## config.mk

```make
export PLATFORM = asap7
export DESIGN_NAME = bcd_to_bin
export DESIGN_NICKNAME = d
export VERILOG_FILES = /design/src/rtl/bcd_to_bin.sv
export SDC_FILE = /design/constraint.sdc
export NUM_CORES = 1
export LEC_CHECK = 0
export ABC_AREA = 1
export BUFFER_PORTS_ARGS = -buffer_cell BUFx2_ASAP7_75t_R
export CAP_MARGIN = 20
export CORE_MARGIN = 2
export CORE_UTILIZATION = 60
export CORNER = WC
export CTS_CLUSTER_DIAMETER = 20
export DETAILED_ROUTE_END_ITERATION = 10
export PLACE_DENSITY = 0.9
export SLEW_MARGIN = 20
export SYNTH_ARGS = -nofsm -noshare
export SYNTH_HDL_FRONTEND = slang
export SYNTH_SLANG_ARGS = --single-unit
```

## constraint.sdc

```tcl
# times in ps, capacitances in fF
create_clock -name clk -period 1414 [get_ports clk]
set_clock_uncertainty 15 [all_clocks]
set_input_delay 70.7 -clock clk [delete_from_list [all_inputs] [get_ports clk]]
set_output_delay 70.7 -clock clk [all_outputs]
set_load 5 [all_outputs]
```

## src/rtl/bcd_to_bin.sv

```systemverilog
// bcd_to_bin: sequential converter from four BCD digits to a binary value.
// Each accepted request folds one digit per clock into an accumulator
// (acc = acc*10 + digit), thousands digit first. A request with any digit
// above 9 is rejected on the accepting edge: it reports err and returns 0.
//
// Handshake: start is sampled only while busy is low (FSM in IDLE). The
// accepting edge captures the digits, so later changes on digit1..digit4
// are ignored. done pulses for exactly one cycle, with bin and err valid in
// that cycle. bin and err then hold until the next request updates them.
// busy is high from the accepting edge until done drops. All outputs are
// registered.
module bcd_to_bin #(
  parameter int DIGITS = 4,
  parameter int OUT_W  = 14
) (
  input  logic             clk,
  input  logic             rst,
  input  logic             start,
  input  logic [3:0]       digit1,
  input  logic [3:0]       digit2,
  input  logic [3:0]       digit3,
  input  logic [3:0]       digit4,
  output logic [OUT_W-1:0] bin,
  output logic             busy,
  output logic             done,
  output logic             err,
  output logic [1:0]       state_o
);

  localparam int STEP_W = (DIGITS > 1) ? $clog2(DIGITS) : 1;

  typedef enum logic [1:0] {
    IDLE = 2'd0,
    CONV = 2'd1,
    DONE = 2'd2
  } state_t;

  state_t                  state_q, state_d;
  logic [DIGITS-1:0][3:0]  dig_q, dig_d;     // index 0 holds digit1
  logic [OUT_W-1:0]        acc_q, acc_d;
  logic [STEP_W-1:0]       step_q, step_d;
  logic [OUT_W-1:0]        bin_q, bin_d;
  logic                    err_q, err_d;
  logic                    busy_q, busy_d;
  logic                    done_q, done_d;

  logic                    bad_digit;
  logic                    last_step;
  logic [OUT_W-1:0]        acc_next;

  // A digit above 9 anywhere in the request makes it invalid.
  assign bad_digit = (digit1 > 4'd9) || (digit2 > 4'd9) ||
                     (digit3 > 4'd9) || (digit4 > 4'd9);

  assign last_step = (step_q == STEP_W'(DIGITS - 1));

  // acc*10 built from two shifts; width stays OUT_W, which holds 9999.
  assign acc_next = (acc_q << 3) + (acc_q << 1) +
                    {{(OUT_W-4){1'b0}}, dig_q[step_q]};

  // Next-state, datapath and registered-output decode.
  always_comb begin
    state_d = state_q;
    dig_d   = dig_q;
    acc_d   = acc_q;
    step_d  = step_q;
    bin_d   = bin_q;
    err_d   = err_q;
    case (state_q)
      IDLE: begin
        if (start) begin
          dig_d  = {digit4, digit3, digit2, digit1};
          acc_d  = '0;
          step_d = '0;
          err_d  = 1'b0;
          if (bad_digit) begin
            err_d   = 1'b1;
            bin_d   = '0;
            state_d = DONE;
          end else begin
            state_d = CONV;
          end
        end
      end
      CONV: begin
        acc_d  = acc_next;
        step_d = step_q + STEP_W'(1);
        if (last_step) begin
          bin_d   = acc_next;
          state_d = DONE;
        end
      end
      DONE: begin
        state_d = IDLE;
      end
      default: begin
        state_d = IDLE;
      end
    endcase
    busy_d = (state_d != IDLE);
    done_d = (state_d == DONE);
  end

  // State and datapath registers; reset abandons any conversion.
  always_ff @(posedge clk) begin
    if (rst) begin
      state_q <= IDLE;
      dig_q   <= '0;
      acc_q   <= '0;
      step_q  <= '0;
      bin_q   <= '0;
      err_q   <= 1'b0;
      busy_q  <= 1'b0;
      done_q  <= 1'b0;
    end else begin
      state_q <= state_d;
      dig_q   <= dig_d;
      acc_q   <= acc_d;
      step_q  <= step_d;
      bin_q   <= bin_d;
      err_q   <= err_d;
      busy_q  <= busy_d;
      done_q  <= done_d;
    end
  end

  assign bin     = bin_q;
  assign busy    = busy_q;
  assign done    = done_q;
  assign err     = err_q;
  assign state_o = state_q;

endmodule
```

==> run metrics <==
IO Pins=38; top post-synthesis cells by area=DFFHQNx1 (31%), AOI21x1 (9.6%), AO21x1 (8.5%), INVx1 (6.6%), NAND2x1 (6.4%); hold violation count in the final report=0; CTS tree=done; 1st-iter DRT viols=83; maximum vdd drop=0.386 mV; DIE HEIGHT=12.8 um; Antenna Nets Post-Route=0; pwr dens=1330 mW/mm2; Required @ worst endpoint=1469 ps; max cap viols=0; Unique masters post-synth=29; Seq/Total Area, Yosys=30.8%; slowest CP cell=DFFHQNx1; Crit path largest cell delay=175 ps; largest net degree at the start of global routing=35; FP Rows=31; Clock Latency Late Sink=92 ps; most frequent CP cell=AOI21x1; area grow syn2layout=6.13%; placer congestion estimate=0.584; hold path endpoint=dig_q[0]$_SDFFE_PP0P_; Worst R2R Start=step_q[0]$_SDFFE_PP0P_; Starting Density=63.7%; Syn Inst Count=404; hold-critical path depth=3; Antenna Cells=0; Worst slew margin=32.9%; Final nets=441; Max Slew Vio Count=0; routed length per placed instance=1.69 um; overall routing resource usage=6.11%; DIE AREA=164 um2; Core Region=72.8 um2; vias in the first global route=2918; fillcell total=371; port buffer count=37; Crit. End Element=register; CTS sink cnt=49; TritonCTS Buffers=5; buffer levels on the longest clock path=2; layout cell share with drive strength beyond 1=27.6%; CTS Hold Buffers Added=0; Leak=0.615 uW; Syn Std Cell Area=46.4 um2; r2r setup slk=535 ps; Mean Syn Cell Area=0.115 um2; H-tree levels=2; Post-CTS Resized=0; DP Cell Count=474; Main synth FF type=DFFHQNx1; first-pass GRT wire length=1.35 mm; FF-to-FF path depth=15; worst min-delay path category=primary input to register; DP HPWL=642 um; post-synthesis register bit count=49; final worst path period need=879 ps; maximum clock rate=1140 MHz; outcome=completed; Worst-path clk slew=81 ps; final period utilization=62.2%; setup TNS=0 ps; Post-Layout Cell Count=482; arrival time worst endpoint=934 ps; first-pass iteration count of the detailed router=4; Clk Tree Root Cell=BUFx2; DR vias=3196; crit path cell chain=INVx4 > AO21x1 > AO21x1 > NAND2x1 > FAx1 > AOI21x1 > FAx1 > INVx1 > AOI21x1 > OAI21x1 > INVx1 > OR3x1 > AOI21x1 > OAI21x1 > AOI21x1; asr flop ratio synth=0%; DRC violations left=0; Routed WL=815 um; Yosys warning count=1; CP Max Fanout=13; Post-CTS Setup Repair Bufs=0; setup violators final=0; largest area contributor in the netlist=DFFHQNx1; Hold Crit Start=digit1[0]; Syn Nets=426; crit path kind=register to register; vias per std cell=6.63; Worst setup SP type=register; unrepaired setup endpoints after global routing=false; share of the synthesized area in the top cell type=30.8%; FF-to-FF End=acc_q[11]$_SDFFE_PP0P_; Slew @ Worst Pin=215 ps; Chip Width=12.8 um; total gr overflow=0
[registers in the layout (all words and copies together) (netlist names)]
signal / count
step_q: 2
err: 1
acc_q: 13
state_o: 2
bin: 14
busy: 1
dig_q: 16
[synth_stat cells, types with 6 or more instances]
cell,number
INVx1,70
DFFHQNx1,49
OAI21x1,17
OR3x1,6
OA211x2,14
NOR2x1,30
AO21x1,45
AND2x2,18
AOI21x1,38
BUFx2,28
XOR2x2,14
AND3x1,7
NAND2x1,34
[how the worst max path moves through the flow]
stage | from | to | slack (ps) | depth (start not counted)
final | step_q[0]$_SDFFE_PP0P_ | acc_q[11]$_SDFFE_PP0P_ | 535 | 15
after global routing | step_q[0]$_SDFFE_PP0P_ | acc_q[11]$_SDFFE_PP0P_ | 488 | 15
after CTS | step_q[0]$_SDFFE_PP0P_ | acc_q[11]$_SDFFE_PP0P_ | 535 | 15
after detailed placement | step_q[0]$_SDFFE_PP0P_ | acc_q[11]$_SDFFE_PP0P_ | 554 | 15
after global placement | step_q[0]$_SDFFE_PP0P_ | acc_q[11]$_SDFFE_PP0P_ | 576 | 15
after floorplan | step_q[0]$_SDFFE_PP0P_ | bin[11]$_SDFFE_PP0P_ | 659 | 16
[layout by cell type, fill, tap and decap left out, types with 2 or more instances in the layout]
cell,instances
BUFx2,45
AO21x1,45
AND2x2,18
INVx1,70
INVx4,2
AO32x1,2
NOR2x2,2
OA21x2,5
AOI21x1,38
FAx1,3
NOR2x1,30
OR2x2,5
DFFHQNx1,49
AND3x1,7
XOR2x2,14
OA211x2,14
OAI21x1,17
OR3x1,6
INVx2,3
NAND2x1,34
XNOR2x2,3
[kinds of logic (layout without fill, tap and decap cells)]
family,after synthesis,in the layout,synth area share [%]
adders and majority gates,3,3,1.32
DFF,49,49,30.8
xor gates and xnor gates,17,17,5.88
buffers and inverters,107,123,13.3
AOI/OAI and AO/OA,121,121,27.4
and+or+nand+nor,107,107,21.2
[final cells by class]
| type | count | area [um2] | share of cell area [%] |
|---|---|---|---|
| Clock buffer | 5 | 0.365 | 0.741 |
| Multi-Input combinational cell | 248 | 25.9 | 52.6 |
| Inverter | 75 | 3.41 | 6.93 |
| Timing Repair Buffer | 40 | 2.92 | 5.92 |
| Tap cell | 62 | 1.81 | 3.67 |
| Clock inverter | 3 | 0.525 | 1.07 |
| Sequential cell | 49 | 14.3 | 29.0 |
[power breakdown]
group / internal (uW) / switching (uW)
combinational: 5.23 / 7.67
sequential: 34.5 / 1.32
clock: 4.20 / 11.9
[worst max-delay path: cells and delay by family (launching register included)]
kind / cells / cell delay [ps]
AOI/OAI and AO/OA: 8 / 274
adders and majority gates: 2 / 188
buffers and inverters: 3 / 127
DFF: 1 / 175
and+or+nand+nor: 2 / 76
[through the flow]
| stage | total power [uW] | cell area [um2] | hold slack, ps | worst slack [ps] | util (%) |
|---|---|---|---|---|---|
| 2_1_floorplan | 49.3 | 46.4 | 60.6 | 659 | - |
| 3_3_place_gp | 50.5 | 48.3 | 63.0 | 576 | 66.4 |
| 3_5_place_dp | 50.7 | 48.3 | 63.9 | 554 | 66.4 |
| 4_1_cts | 65.4 | 49.2 | 5.14 | 535 | 67.6 |
| 5_1_grt | 67.1 | 49.2 | 3.97 | 488 | 67.6 |
| 6_report | 65.5 | 49.2 | 5.45 | 535 | 67.6 |
[routing by layer]
layer / global-route usage, % / wire length [um] / share of wire [%] / vias up
M7: 0 / 0 / 0 / -
M3: 12.2 / 394 / 48 / 207
M1: - / - / - / 1285
M6: 0 / 0 / 0 / 0
M2: 14.2 / 319 / 39 / 1677
M5: 1.04 / 14 / 1.7 / 0
M4: 2.15 / 87 / 11 / 27
Power figures use the tool's default switching activity.
